--- src/rtl/mem_port_arbiter.sv ---
// Arbitrates one single-ported memory between instruction fetch and load/store, data first with a starvation guard.
// Define ARB_PERF_CNT_EN to add the stall_cnt_o / conflict_cnt_o performance counters.
module mem_port_arbiter #(
  parameter int ADDR_W       = 32,
  parameter int DATA_W       = 32,
  parameter int STARVE_LIMIT = 4
) (
  input  logic              clk_i,
  input  logic              rst_i,
  input  logic              ireq_i,
  input  logic [ADDR_W-1:0] iaddr_i,
  output logic [DATA_W-1:0] irdata_o,
  output logic              iack_o,
  input  logic              dreq_i,
  input  logic              dwe_i,
  input  logic [ADDR_W-1:0] daddr_i,
  input  logic [DATA_W-1:0] dwdata_i,
  output logic [DATA_W-1:0] drdata_o,
  output logic              dack_o,
  output logic              mem_en_o,
  output logic              mem_we_o,
  output logic [ADDR_W-1:0] mem_addr_o,
  output logic [DATA_W-1:0] mem_wdata_o,
  input  logic [DATA_W-1:0] mem_rdata_i,
  input  logic              mem_ack_i,
  output logic              stall_o
`ifdef ARB_PERF_CNT_EN
  ,
  output logic [31:0]       stall_cnt_o,
  output logic [15:0]       conflict_cnt_o
`endif
);

  typedef enum logic [1:0] {
    IDLE  = 2'd0,
    IBUSY = 2'd1,
    DBUSY = 2'd2,
    RESP  = 2'd3
  } arbStateT;

  localparam logic [3:0] STARVE_MAX = 4'(STARVE_LIMIT);

  arbStateT          stateReg, stateNext;
  logic [3:0]        starveCntReg, starveCntNext;
  logic              memEnNext, memWeNext, iackNext, dackNext;
  logic [ADDR_W-1:0] memAddrNext;
  logic [DATA_W-1:0] memWdataNext, irdataNext, drdataNext;
  logic              grantData;

  always_ff @(posedge clk_i) begin
    if (rst_i) begin
      stateReg     <= IDLE;
      starveCntReg <= '0;
      mem_en_o     <= 1'b0;
      mem_we_o     <= 1'b0;
      mem_addr_o   <= '0;
      mem_wdata_o  <= '0;
      irdata_o     <= '0;
      drdata_o     <= '0;
      iack_o       <= 1'b0;
      dack_o       <= 1'b0;
    end else begin
      stateReg     <= stateNext;
      starveCntReg <= starveCntNext;
      mem_en_o     <= memEnNext;
      mem_we_o     <= memWeNext;
      mem_addr_o   <= memAddrNext;
      mem_wdata_o  <= memWdataNext;
      irdata_o     <= irdataNext;
      drdata_o     <= drdataNext;
      iack_o       <= iackNext;
      dack_o       <= dackNext;
    end
  end

  always_comb begin
    stateNext     = stateReg;
    starveCntNext = starveCntReg;
    memEnNext     = mem_en_o;
    memWeNext     = mem_we_o;
    memAddrNext   = mem_addr_o;
    memWdataNext  = mem_wdata_o;
    irdataNext    = irdata_o;
    drdataNext    = drdata_o;
    iackNext      = 1'b0;
    dackNext      = 1'b0;
    // Data wins unless the fetch has already been passed over STARVE_LIMIT times in a row.
    grantData     = dreq_i && !(ireq_i && (starveCntReg == STARVE_MAX));

    case (stateReg)
      IDLE: begin
        if (grantData) begin
          memEnNext    = 1'b1;
          memWeNext    = dwe_i;
          memAddrNext  = daddr_i;
          memWdataNext = dwdata_i;
          stateNext    = DBUSY;
          if (ireq_i) begin
            starveCntNext = (starveCntReg == STARVE_MAX) ? STARVE_MAX : starveCntReg + 4'd1;
          end else begin
            starveCntNext = '0;
          end
        end else if (ireq_i) begin
          memEnNext     = 1'b1;
          memWeNext     = 1'b0;
          memAddrNext   = iaddr_i;
          memWdataNext  = '0;
          stateNext     = IBUSY;
          starveCntNext = '0;
        end
      end
      IBUSY: begin
        if (mem_ack_i) begin
          memEnNext  = 1'b0;
          irdataNext = mem_rdata_i;
          iackNext   = 1'b1;
          stateNext  = RESP;
        end
      end
      DBUSY: begin
        if (mem_ack_i) begin
          memEnNext = 1'b0;
          if (!mem_we_o) begin
            drdataNext = mem_rdata_i;
          end
          dackNext  = 1'b1;
          stateNext = RESP;
        end
      end
      RESP: begin
        stateNext = IDLE;
      end
      default: begin
        stateNext = IDLE;
      end
    endcase
  end

  // The ack terms release the stall in the response cycle so the pipeline advances exactly once.
  assign stall_o = ~rst_i & ((dreq_i & ~dack_o) | (ireq_i & ~iack_o));

`ifdef ARB_PERF_CNT_EN
  always_ff @(posedge clk_i) begin
    if (rst_i) begin
      stall_cnt_o    <= '0;
      conflict_cnt_o <= '0;
    end else begin
      if (stall_o) begin
        stall_cnt_o <= stall_cnt_o + 32'd1;
      end
      if ((stateReg == IDLE) && ireq_i && dreq_i && (conflict_cnt_o != 16'hFFFF)) begin
        conflict_cnt_o <= conflict_cnt_o + 16'd1;
      end
    end
  end
`endif

endmodule

--- config.mk ---
export PLATFORM = asap7
export DESIGN_NAME = mem_port_arbiter
export DESIGN_NICKNAME = d
export VERILOG_FILES = /design/src/rtl/mem_port_arbiter.sv
export SDC_FILE = /design/constraint.sdc
export NUM_CORES = 1
export LEC_CHECK = 0
export BUFFER_PORTS_ARGS = -buffer_cell BUFx2_ASAP7_75t_R
export CORE_ASPECT_RATIO = 0.5
export CORE_UTILIZATION = 45
export CORNER = TC
export DETAILED_ROUTE_END_ITERATION = 10
export PLACE_DENSITY = 0.72
export SYNTH_ARGS = -nofsm -noshare
export SYNTH_HDL_FRONTEND = slang
export SYNTH_SLANG_ARGS = --single-unit
--- constraint.sdc ---
# times in ps, capacitances in fF
create_clock -name clk_i -period 342 [get_ports clk_i]
set_input_delay 17.1 -clock clk_i [delete_from_list [all_inputs] [get_ports clk_i]]
set_output_delay 17.1 -clock clk_i [all_outputs]
set_load 0.5 [all_outputs]
Word level (Yosys, flattened, before mapping)
Cells that the tools add are included.
- word-level logic and storage cells: 60
- bits of input ports: 134
- output and inout bits: 133
- bits in registers: 138
- reductions and logical operators: 14
- add/subtract/negate cells: 1
- bitwise logic cells: 10
- eq/ne operators: 6
- muxes and demuxes: 19
- operator list (operator ; count):
    $mux 32 ; 4
    $mux 4 ; 4
    $mux 1 ; 6
    $mux 2 ; 3
    $not 1->1 ; 6
    $pmux 2 s3 ; 1
    $reduce_and 2->1 ; 3
    $reduce_and 3->1 ; 2
    $reduce_or 2->1 ; 3
    $add 4x1->4 const B ; 1
    $eq 2x2->1 const B ; 2
    $eq 4x3->1 const B ; 1
    $reduce_bool 2->1 ; 2
    $and 1x1->1 ; 3
    $ne 3x3->1 const B ; 1
    $eq 2x1->1 const B ; 1
    $logic_and 1x1->1 ; 2
    $logic_not 2->1 ; 1
    $ne 2x1->1 const B ; 1
    $pmux 1 s2 ; 1
    $logic_not 1->1 ; 1
    $or 1x1->1 ; 1

Depth between registers and ports, before layout
Gate-level depths: netlist of the first run.
- depth in word-level cells: 6
- mapped depth: 7
- depth with buffers taken out: 4

Worst setup path after synthesis of the first run
OpenSTA, ideal clock, no wires.
- path kind: register -> register
- start: register stateReg[1]
- end: register irdata_o[16]
- buffers on the path: 2
- clock period less this slack: 232.3 ps
- setup slack: 109.7 ps
- library setup time: 20.1 ps
- stages on the path, launching flop included: 7
- arrival time: 212.2 ps
- required time: 321.9 ps
- path through: DFFHQNx1 -> INVx1 -> OR3x1 -> BUFx6f -> BUFx6f -> NAND2x1 -> OA211x2
- cells in the longest elaborated chain, start to end: 2
- ends and longest elaborated chain (what ; RTL line ; source):
    from (decl) ; 43 ; arbStateT stateReg, stateNext;
    from (signal assigned) ; 63 ; stateReg <= stateNext;
    $eq 2x1->1 ; 90 ; case (stateReg)
    $reduce_and 2->1 (no source line) ; -- ;
    to (signal assigned) ; 69 ; irdata_o <= irdataNext;
    to (decl) ; 12 ; output logic [DATA_W-1:0] irdata_o,
Every way passes these cells.
A chain may end at the register's enable or synchronous reset.

Worst setup path in the final report of the first run
- start: register stateReg[0]
- end: register drdata_o[26]
- cells in the longest elaborated chain, start to end: 2
- ends and longest elaborated chain (what ; RTL line ; source):
    $eq 2x2->1 ; 90 ;
    $reduce_and 3->1 (no source line) ; -- ;
    to (signal assigned) ; 70 ; drdata_o <= drdataNext;
    to (decl) ; 18 ; output logic [DATA_W-1:0] drdata_o,
Every way passes these cells.

==> metrics, run 1 <==
total length of routed wires 2500 um; # IOs between 200 and 300; First-pass DRT Iterations 4; placed insts between 1000 and 1500; final hold vios 0; Power Dens Cells approximately 10000 nW/um^2; endpoint class of the critical path flop; post-route ant nets 0; Final setup viols 0; grt total ovfl 0; sequential cell area fraction in the yosys report between 40% and 50%; Worst R2R Path Depth 6; crit path from stateReg[0]$_SDFFE_PP0P_; area fraction of the dominant cell type after synthesis 44.4%; post-detailed-route wirelength per cell 1.79 um; Max VDD drop slightly above 4 mV; end of the critical path drdata_o[26]$_SDFFE_PP0P_; Final WS setup between 30 and 40 ps; most frequent cells in the layout BUFx2 (610), INVx1 (139), DFFHQNx1 (138); critical path's most frequent cell NAND2x1; CTS sink cnt approximately 140; Root Buffer Master BUFx4; CORE AREA just under 200 um^2; clk buf depth 2; drt first-iter violations 160; HPWL Detailed 1470 um; minimum clock period between 300 and 400 ps; Slew Viols, Final 0; DIE WIDTH about 22 um; fmax about 3200 MHz; CP cell instances NAND2x1 -> OR3x1 -> BUFx6f -> NAND2x1 -> OA211x2 -> BUFx2; max cap viols 0; Total GRT Usage between 10% and 20%; commonest non-fill, non-tap cell in the layout BUFx2; CP top delay family simple AND/OR/NAND/NOR gates; Clock Latency Late Sink 84 ps; Layout Skew just under 5 ps; status completed; vias in the first global route slightly below 8000; hold_buf cts around 210; fin cells about 1400; R2R Path Start stateReg[0]$_SDFFE_PP0P_; Pleak approximately 140 nW; yosys synthesis warning count 1; Syn Area/Cell around 0.12 um^2; synthesized cell area approximately 90 um^2; WS Path Type flop to flop; Worst Path Required 412 ps; Worst path slowest cell DFFHQNx1; reg2reg setup slack 34 ps; Synth area leaders DFFHQNx1 (44%), OA21x2 (11%), OA211x2 (8.4%), INVx1 (6.8%), NAND2x1 (6.5%); CP Buf/Inv Count 2; Syn-to-layout area delta 54.3%; post-CTS setup buffers 0; DR DRC count 0; setup TNS 0 ps; row count 36; Final nets around 1400; n_diodes 0; RSZ-0062 raised after global routing no; reg2reg end drdata_o[26]$_SDFFE_PP0P_; CTS tree built; Syn Nets 867; Setup crit start kind flop; Post-Synthesis Cells ~730; die height roughly 12 um; Crit path depth 6; H-Tree Depth 4; clock slew at reported path FFs around 16 ps; CP Data Arrival Time roughly 380 ps; Crit Path Max Fanout between 60 and 70; GPL Wtd Cong between 0.5 and 0.6; Max stage delay on crit path 75 ps; cell accounting for the most synthesized area DFFHQNx1; CTS buffer count 17; share of cells above drive strength 1 64.8%; vias approximately 8700; Worst-Margin Slew roughly 170 ps; CTS resizes 0; Synth Register Bits approximately 140; port bufs about 270; full die area around 270 um^2; Core Util, Final between 70% and 80%; synth unique cells 24; largest net degree at the start of global routing 72; Initial Util between 40% and 50%; post-DR vias/cell about 6.2; Final period util between 90% and 100%; first-pass GRT wire length around 3600 um; hold crit path type input pin to flop; Worst slew margin a little under half; pre-CTS setup slack between 60 and 70 ps
-- cell usage after synthesis, drive strengths merged --
cell type and n:
XNOR2 1, AOI21 1, AOI221 1, INV 140
AO32 2, OR3 4, OA211 65, AO22 1
AO21 34, NOR2 39, DFFHQN 138, OA31 2
BUF 56, AND4 2, OA21 102, AND3 36
OAI21 3, NAND2 68, AND2 37, AO31 1
-- power by group --
group	switching (W)	leakage, nW	internal [W]	total [W]
Clock	0.000209	9.29	0.000352	0.000561
Sequential	0.0000228	30.8	0.000540	0.000563
Combinational	0.000140	95.2	0.000204	0.000343
Total	0.000371	135	0.00110	0.00147
-- per-stage QoR --
step | hold WS (ps) | total power (W) | area [um^2]
3_3_place_gp | 39.8 | 0.000836 | 108
2_1_floorplan | 11.8 | 0.000761 | 90.7
6_report | 4.46 | 0.00147 | 140
4_1_cts | -28.6 | 0.00143 | 130
5_1_grt | -0.174 | 0.00151 | 140
3_5_place_dp | 40.5 | 0.000837 | 108
-- flip-flops by register name, summed over array words and instances (netlist names) --
register      count
mem_en_o          1
irdata_o         32
starveCntReg      4
mem_we_o          1
drdata_o         32
dack_o            1
stateReg          2
mem_addr_o       32
mem_wdata_o      32
iack_o            1
-- logic make-up (layout without fill, tap and decap cells) --
logic type | after synthesis | in the layout | share of synthesized area, %
simple gates | 186 | 186 | 18.0
buf+inv | 196 | 790 | 12.4
compound gates | 212 | 212 | 25.0
flops | 138 | 138 | 44.4
xor+xnor | 1 | 1 | 0.177
-- worst min path at each step --
stage,from,endpoint,slack [ps],cells past startpoint
2_1_floorplan,rst_i,stateReg[1]$_SDFFE_PP0P_,12,1
3_3_place_gp,rst_i,stateReg[1]$_SDFFE_PP0P_,40,2
3_5_place_dp,rst_i,stateReg[1]$_SDFFE_PP0P_,41,2
4_1_cts,iaddr_i[2],mem_addr_o[2]$_SDFFE_PP0P_,-29,3
5_1_grt,dwdata_i[20],mem_wdata_o[20]$_SDFFE_PP0P_,-0.2,5
6_report,dwdata_i[5],mem_wdata_o[5]$_SDFFE_PP0P_,4,5
-- worst reg2reg max path: stages, from the launching register on --
cell	delay [ps]
DFFHQNx1	75
NAND2x1	22
OR3x1	35
BUFx6f	30
NAND2x1	81
OA211x2	33
BUFx2	20
-- layout make-up --
cell class,instances,area (um^2)
Fill cell,842,54.9
Timing Repair Buffer,619,45.8
Sequential cell,138,40.2
Multi-Input combinational cell,399,39.2
Inverter,140,6.15
Clock buffer,24,5.50
Tap cell,72,2.10
Clock inverter,7,0.919
-- per-layer routing --
metal  routed length [um]  up-vias  share of wire [%]  global-route usage, %
M4                    241      205                9.6                   4.18
M5                    172        0                6.9                   5.59
M2                    831     4396                 33                   20.4
M6                      0        0                  0                      0
M3                   1250      593                 50                   20.5
M7                      0        -                  0                      0
M1                      -     3508                  -                      -
Power figures use the tool's default switching activity.
==> run 2, diff against run 1 <==
==> constraint.sdc (replaced) <==
# times in ps, capacitances in fF
create_clock -name clk_i -period 342 [get_ports clk_i]
set_input_delay 17.1 -clock clk_i [delete_from_list [all_inputs] [get_ports clk_i]]
set_output_delay 17.1 -clock clk_i [all_outputs]
set_load 1 [all_outputs]
==> metrics, run 2 (synthesis results as in run 1) <==
max cap viols 0 (unchanged); R2R Path Start starveCntReg[1]$_SDFFE_PP0P_ (was stateReg[0]$_SDFFE_PP0P_); die height 12.0 um (unchanged); Layout Skew 4.64 ps (was 4.89 ps); CP cell instances NAND2x2 -> OA31x2 -> BUFx6f -> AO21x1 -> OA21x2 -> BUFx2 (was NAND2x1 -> OR3x1 -> BUFx6f -> NAND2x1 -> OA211x2 -> BUFx2); Root Buffer Master BUFx4 (unchanged); Final setup viols 0 (unchanged); share of cells above drive strength 1 64.4% (was 64.8%); clock slew at reported path FFs 15 ps (was 16 ps); fin cells 1382 (was 1399); setup TNS 0 ps (unchanged); Total GRT Usage 10.5% (was 10.3%); status completed (unchanged); Max VDD drop 3.71 mV (was 4.10 mV); Final period util 88.6% (was 90.2%); Clock Latency Late Sink 82 ps (was 84 ps); Worst path slowest cell DFFHQNx1 (unchanged); CP Data Arrival Time 372 ps (was 379 ps); drt first-iter violations 249 (was 160); Final nets 1433 (was 1449); final hold vios 0 (unchanged); DIE WIDTH 22.1 um (unchanged); vias 8699 (was 8702); CTS resizes 0 (unchanged); # IOs 267 (unchanged); Syn-to-layout area delta 52.2% (was 54.3%); HPWL Detailed 1470 um (about the same); full die area 266 um^2 (unchanged); CTS tree built (unchanged); vias in the first global route 8151 (was 7922); fmax 3300 MHz (was 3240 MHz); H-Tree Depth 4 (unchanged); Worst R2R Path Depth 6 (unchanged); CP top delay family compound AO/OA/AOI/OAI gates (was simple AND/OR/NAND/NOR gates); Power Dens Cells 10400 nW/um^2 (was 10500 nW/um^2); largest net degree at the start of global routing 67 (was 72); GPL Wtd Cong 0.538 (was 0.536); most frequent cells in the layout BUFx2 (596), INVx1 (139), DFFHQNx1 (138) (was BUFx2 (610), INVx1 (139), DFFHQNx1 (138)); CTS buffer count 17 (unchanged); Final WS setup 38.9 ps (was 33.6 ps); filler cell count 840 (was 842); minimum clock period 303 ps (was 308 ps); Setup crit start kind flop (unchanged); placed insts 1025 (was 1024); Pleak 133 nW (was 135 nW); pre-CTS setup slack 63.1 ps (was 66.1 ps); Initial Util 46.6% (unchanged); row count 36 (unchanged); CP Buf/Inv Count 2 (unchanged); endpoint class of the critical path flop (unchanged); Worst slew margin 57.8% (was 47.3%); First-pass DRT Iterations 4 (unchanged); Worst-Margin Slew 135 ps (was 169 ps); Max stage delay on crit path 80 ps (was 75 ps); Worst Hold Launch mem_rdata_i[15] (was dwdata_i[5]); CTS sink cnt 138 (unchanged); n_diodes 0 (unchanged); hold crit path type input pin to flop (unchanged); post-DR vias/cell 6.29 (was 6.22); Crit Path Max Fanout 26 (was 64); CORE AREA 195 um^2 (unchanged); post-route ant nets 0 (unchanged); Slew Viols, Final 0 (unchanged); reg2reg end mem_addr_o[9]$_SDFFE_PP0P_ (was drdata_o[26]$_SDFFE_PP0P_); Worst Path Required 411 ps (was 412 ps); post-detailed-route wirelength per cell 1.80 um (was 1.79 um); DR DRC count 0 (unchanged); clk buf depth 2 (unchanged); Worst Hold Path EP drdata_o[15]$_SDFFE_PP0P_ (was mem_wdata_o[5]$_SDFFE_PP0P_); Crit path depth 6 (unchanged); reg2reg setup slack 39 ps (was 34 ps); WS Path Type flop to flop (unchanged); total length of routed wires 2480 um (was 2500 um); grt total ovfl 0 (unchanged); hold path depth 4 (was 5); total power 0.00144 W (was 0.00147 W); RSZ-0062 raised after global routing no (unchanged); first-pass GRT wire length 3720 um (was 3590 um); commonest non-fill, non-tap cell in the layout BUFx2 (unchanged); port bufs 266 (unchanged)
-- run 2: metal layers --
layer / vias up / track usage (%) / routed length, um / share of wire, %
M1: 3475 / - / - / -
M2: 4369 / 21.4 / 838 / 34
M3: 653 / 20.8 / 1200 / 48
M4: 202 / 4.06 / 256 / 10
M5: 0 / 5.28 / 184 / 7.4
M6: 0 / 0 / 0 / 0
M7: - / 0 / 0 / 0
-- run 2: worst max-delay path by stage --
stage,startpoint,slack (ps),to
after global routing,starveCntReg[1]$_SDFFE_PP0P_,35,mem_addr_o[9]$_SDFFE_PP0P_
after floorplan,stateReg[1]$_SDFFE_PP0P_,110,irdata_o[16]$_SDFFE_PP0P_
after CTS,starveCntReg[1]$_SDFFE_PP0P_,53,mem_addr_o[14]$_SDFFE_PP0P_
after global placement,starveCntReg[1]$_SDFFE_PP0P_,69,mem_wdata_o[28]$_SDFFE_PP0P_
after detailed placement,starveCntReg[1]$_SDFFE_PP0P_,63,mem_wdata_o[24]$_SDFFE_PP0P_
final,starveCntReg[1]$_SDFFE_PP0P_,39,mem_addr_o[9]$_SDFFE_PP0P_
-- run 2: report_power, final --
| part | switching [W] | internal [W] | total (W) |
|---|---|---|---|
| Sequential | 0.0000232 | 0.000541 | 0.000564 |
| Clock | 0.000187 | 0.000339 | 0.000526 |
| Combinational | 0.000146 | 0.000201 | 0.000347 |
-- run 2: worst reg2reg max path, delay by kind of cell, from the launching register on --
| kind | cells | stage delay (ps) |
|---|---|---|
| and+or+nand+nor | 1 | 26 |
| buffers and inverters | 2 | 59 |
| DFF | 1 | 80 |
| AOI/OAI and AO/OA | 3 | 126 |
-- run 2: cell type report --
type,count,area (um^2),area share [%]
Tap cell,72,2.10,1.52
Timing Repair Buffer,603,44.5,32.3
Clock buffer,28,5.60,4.06
Multi-Input combinational cell,399,39.2,28.4
Inverter,140,6.15,4.46
Clock inverter,2,0.146,0.106
Sequential cell,138,40.2,29.2
-- run 2: per-stage QoR --
stage	instance area [um^2]	hold WS, ps	utilization, %
after CTS	130	-26.4	66.6
final	138	3.95	70.8
after global placement	108	40.1	55.6
after detailed placement	108	41.0	55.6
after floorplan	90.7	11.8	-
after global routing	138	0.645	70.8
-- run 2: timing repair --
action | in CTS | in global routing
hold buffers | 214 | 113
hold endpoints to repair | 134 | 42
setup buffers | 0 | 0
==> run 3, diff against run 2 <==
--- a/config.mk
+++ b/config.mk
@@ -10,7 +10,9 @@
 export CORE_UTILIZATION = 45
 export CORNER = TC
 export DETAILED_ROUTE_END_ITERATION = 10
+export MAX_ROUTING_LAYER = M5
 export PLACE_DENSITY = 0.72
+export SETUP_SLACK_MARGIN = 10.0
 export SYNTH_ARGS = -nofsm -noshare
 export SYNTH_HDL_FRONTEND = slang
 export SYNTH_SLANG_ARGS = --single-unit
==> metrics, run 3 (synthesis results as in run 1) <==
minimum clock period 304 ps (was 303 ps); Worst Hold Path EP mem_wdata_o[6]$_SDFFE_PP0P_ (was drdata_o[15]$_SDFFE_PP0P_); Design Area, Final 140 um^2 (was 138 um^2); status completed (unchanged); WL M2 863 um (was 838 um); Syn-to-layout area delta 54.7% (was 52.2%); Max stage delay on crit path 80 ps (about the same); grt total ovfl 0 (unchanged); hold crit path type input pin to flop (unchanged); CP Buf/Inv Count 2 (unchanged); final hold vios 0 (unchanged); reg2reg setup slack 38 ps (was 39 ps); CTS tree built (unchanged); CP top delay family compound AO/OA/AOI/OAI gates (unchanged); switching pwr 0.000380 W (was 0.000357 W); Initial Util 46.6% (unchanged); share of cells above drive strength 1 65.0% (was 64.4%); reg2reg end mem_addr_o[5]$_SDFFE_PP0P_ (was mem_addr_o[9]$_SDFFE_PP0P_); Worst slew margin 48.1% (was 57.8%); Final period util 88.8% (was 88.6%); Worst R2R Path Depth 6 (unchanged); full die area 266 um^2 (unchanged); Seq. cell area 40.2 um^2 (unchanged); Total GRT Usage 13.4% (was 10.5%); Routed M3 length 1280 um (was 1200 um); post-route ant nets 0 (unchanged); Switching Share 25.8% (was 24.8%); vias 8766 (was 8699); largest net degree at the start of global routing 67 (unchanged); CTS resizes 0 (unchanged); vias in the first global route 7870 (was 8151); Core Util, Final 72.0% (was 70.8%); Layout Skew 5.01 ps (was 4.64 ps); H-Tree Depth 4 (unchanged); Root Buffer Master BUFx4 (unchanged); Crit path depth 6 (unchanged); hold_buf cts 212 (was 214); DR DRC count 0 (unchanged); GPL Wtd Cong 0.588 (was 0.538); n_diodes 0 (unchanged); Worst Hold Launch dwdata_i[6] (was mem_rdata_i[15]); port bufs 266 (unchanged); row count 36 (unchanged); Worst Path Required 414 ps (was 411 ps); post-detailed-route wirelength per cell 1.82 um (was 1.80 um); Power Dens Cells 10500 nW/um^2 (was 10400 nW/um^2); Final nets 1456 (was 1433); CORE AREA 195 um^2 (unchanged); RSZ-0062 raised after global routing no (unchanged); power share of the combinational group 23.9% (was 24.1%); post-CTS setup buffers 0 (unchanged); Multi-input gate area 39.2 um^2 (unchanged); Worst-Margin Slew 166 ps (was 135 ps); first-pass GRT wire length 3590 um (was 3720 um); R2R Path Start starveCntReg[1]$_SDFFE_PP0P_ (unchanged); Setup crit start kind flop (unchanged); hold_ws 4.95 ps (was 3.95 ps); Worst path slowest cell DFFHQNx1 (unchanged); Final setup viols 0 (unchanged); setup TNS 0 ps (unchanged); max cap viols 0 (unchanged); Seq pwr share 38.2% (was 39.3%); Slew Viols, Final 0 (unchanged); Crit Path Max Fanout 32 (was 26); WS Path Type flop to flop (unchanged); clock network power share 37.9% (was 36.6%); filler cell count 830 (was 840); CP Data Arrival Time 376 ps (was 372 ps); clock slew at reported path FFs 15 ps (about the same); Clock Latency Late Sink 84 ps (was 82 ps); total length of routed wires 2560 um (was 2480 um); Placed Area 108 um^2 (unchanged); Max VDD drop 3.98 mV (was 3.71 mV); die height 12.0 um (unchanged); First-pass DRT Iterations 4 (unchanged); top layer in use M5 (unchanged); M4 WL post-DR 219 um (was 256 um); drt first-iter violations 130 (was 249); CTS buffer count 17 (unchanged); Pleak 135 nW (was 133 nW); fmax 3290 MHz (was 3300 MHz); clk buf depth 2 (unchanged); placed insts 1025 (unchanged); endpoint class of the critical path flop (unchanged); post-DR vias/cell 6.23 (was 6.29); CP cell instances NAND2x2 -> OA31x2 -> BUFx6f -> AO21x1 -> OA21x2 -> BUFx2 (unchanged); fin cells 1407 (was 1382); most frequent cells in the layout BUFx2 (616), INVx1 (139), DFFHQNx1 (138) (was BUFx2 (596), INVx1 (139), DFFHQNx1 (138)); commonest non-fill, non-tap cell in the layout BUFx2 (unchanged); HPWL Detailed 1460 um (was 1470 um); DIE WIDTH 22.1 um (unchanged); hold path depth 5 (was 4); P_int 0.00109 W (was 0.00108 W); CTS sink cnt 138 (unchanged); # IOs 267 (unchanged)
[run 3: changes by cell type in the layout (fill, tap and decap cells not counted), sizes merged]
cell | previous run | this run
INV | 142 | 147
CKINVDC | 0 | 1
BUF | 631 | 650
[run 3: worst max-delay path by stage]
stage | from | to
6_report | starveCntReg[1]$_SDFFE_PP0P_ | mem_addr_o[5]$_SDFFE_PP0P_
5_1_grt | starveCntReg[1]$_SDFFE_PP0P_ | mem_addr_o[5]$_SDFFE_PP0P_
2_1_floorplan | stateReg[1]$_SDFFE_PP0P_ | irdata_o[16]$_SDFFE_PP0P_
4_1_cts | starveCntReg[1]$_SDFFE_PP0P_ | mem_addr_o[5]$_SDFFE_PP0P_
3_3_place_gp | starveCntReg[1]$_SDFFE_PP0P_ | mem_addr_o[7]$_SDFFE_PP0P_
3_5_place_dp | starveCntReg[1]$_SDFFE_PP0P_ | mem_addr_o[3]$_SDFFE_PP0P_
[run 3: worst register-to-register path: cells and delay by family, from the launching register on]
family	cells	stage delay, ps
compound gates	3	127
buf+inv	2	61
flops	1	80
simple gates	1	25
[run 3: final cells by class]
cell class | count | share of cell area [%]
repair buffers | 626 | 32.9
flip-flops and latches | 138 | 28.7
multi-input cells | 399 | 27.9
inverters | 140 | 4.39
clock buffers | 24 | 3.90
well taps | 72 | 1.50
clock inverters | 8 | 0.676
[run 3: per-stage QoR]
| step | total power (W) | worst slack, ps |
|---|---|---|
| CTS | 0.00144 | 48.1 |
| global placement | 0.000843 | 68.8 |
| detailed placement | 0.000845 | 63.2 |
| finish | 0.00147 | 38.2 |
| global route | 0.00151 | 31.2 |
| floorplan | 0.000768 | 110 |
[run 3: power groups by stage]
stage,sequential [W],clock [W],combinational [W]
finish,0.000563,0.000558,0.000352
global route,0.000565,0.000578,0.000368
CTS,0.000563,0.000564,0.000311
detailed placement,0.000578,0,0.000267
global placement,0.000578,0,0.000266
floorplan,0.000575,0,0.000193
[run 3: layer usage]
layer / global-route usage (%) / up-vias
M4: 3.81 / 210
M2: 20.6 / 4436
M6: - / 0
M7: - / -
M1: - / 3523
M3: 20.9 / 597
M5: 5.01 / 0
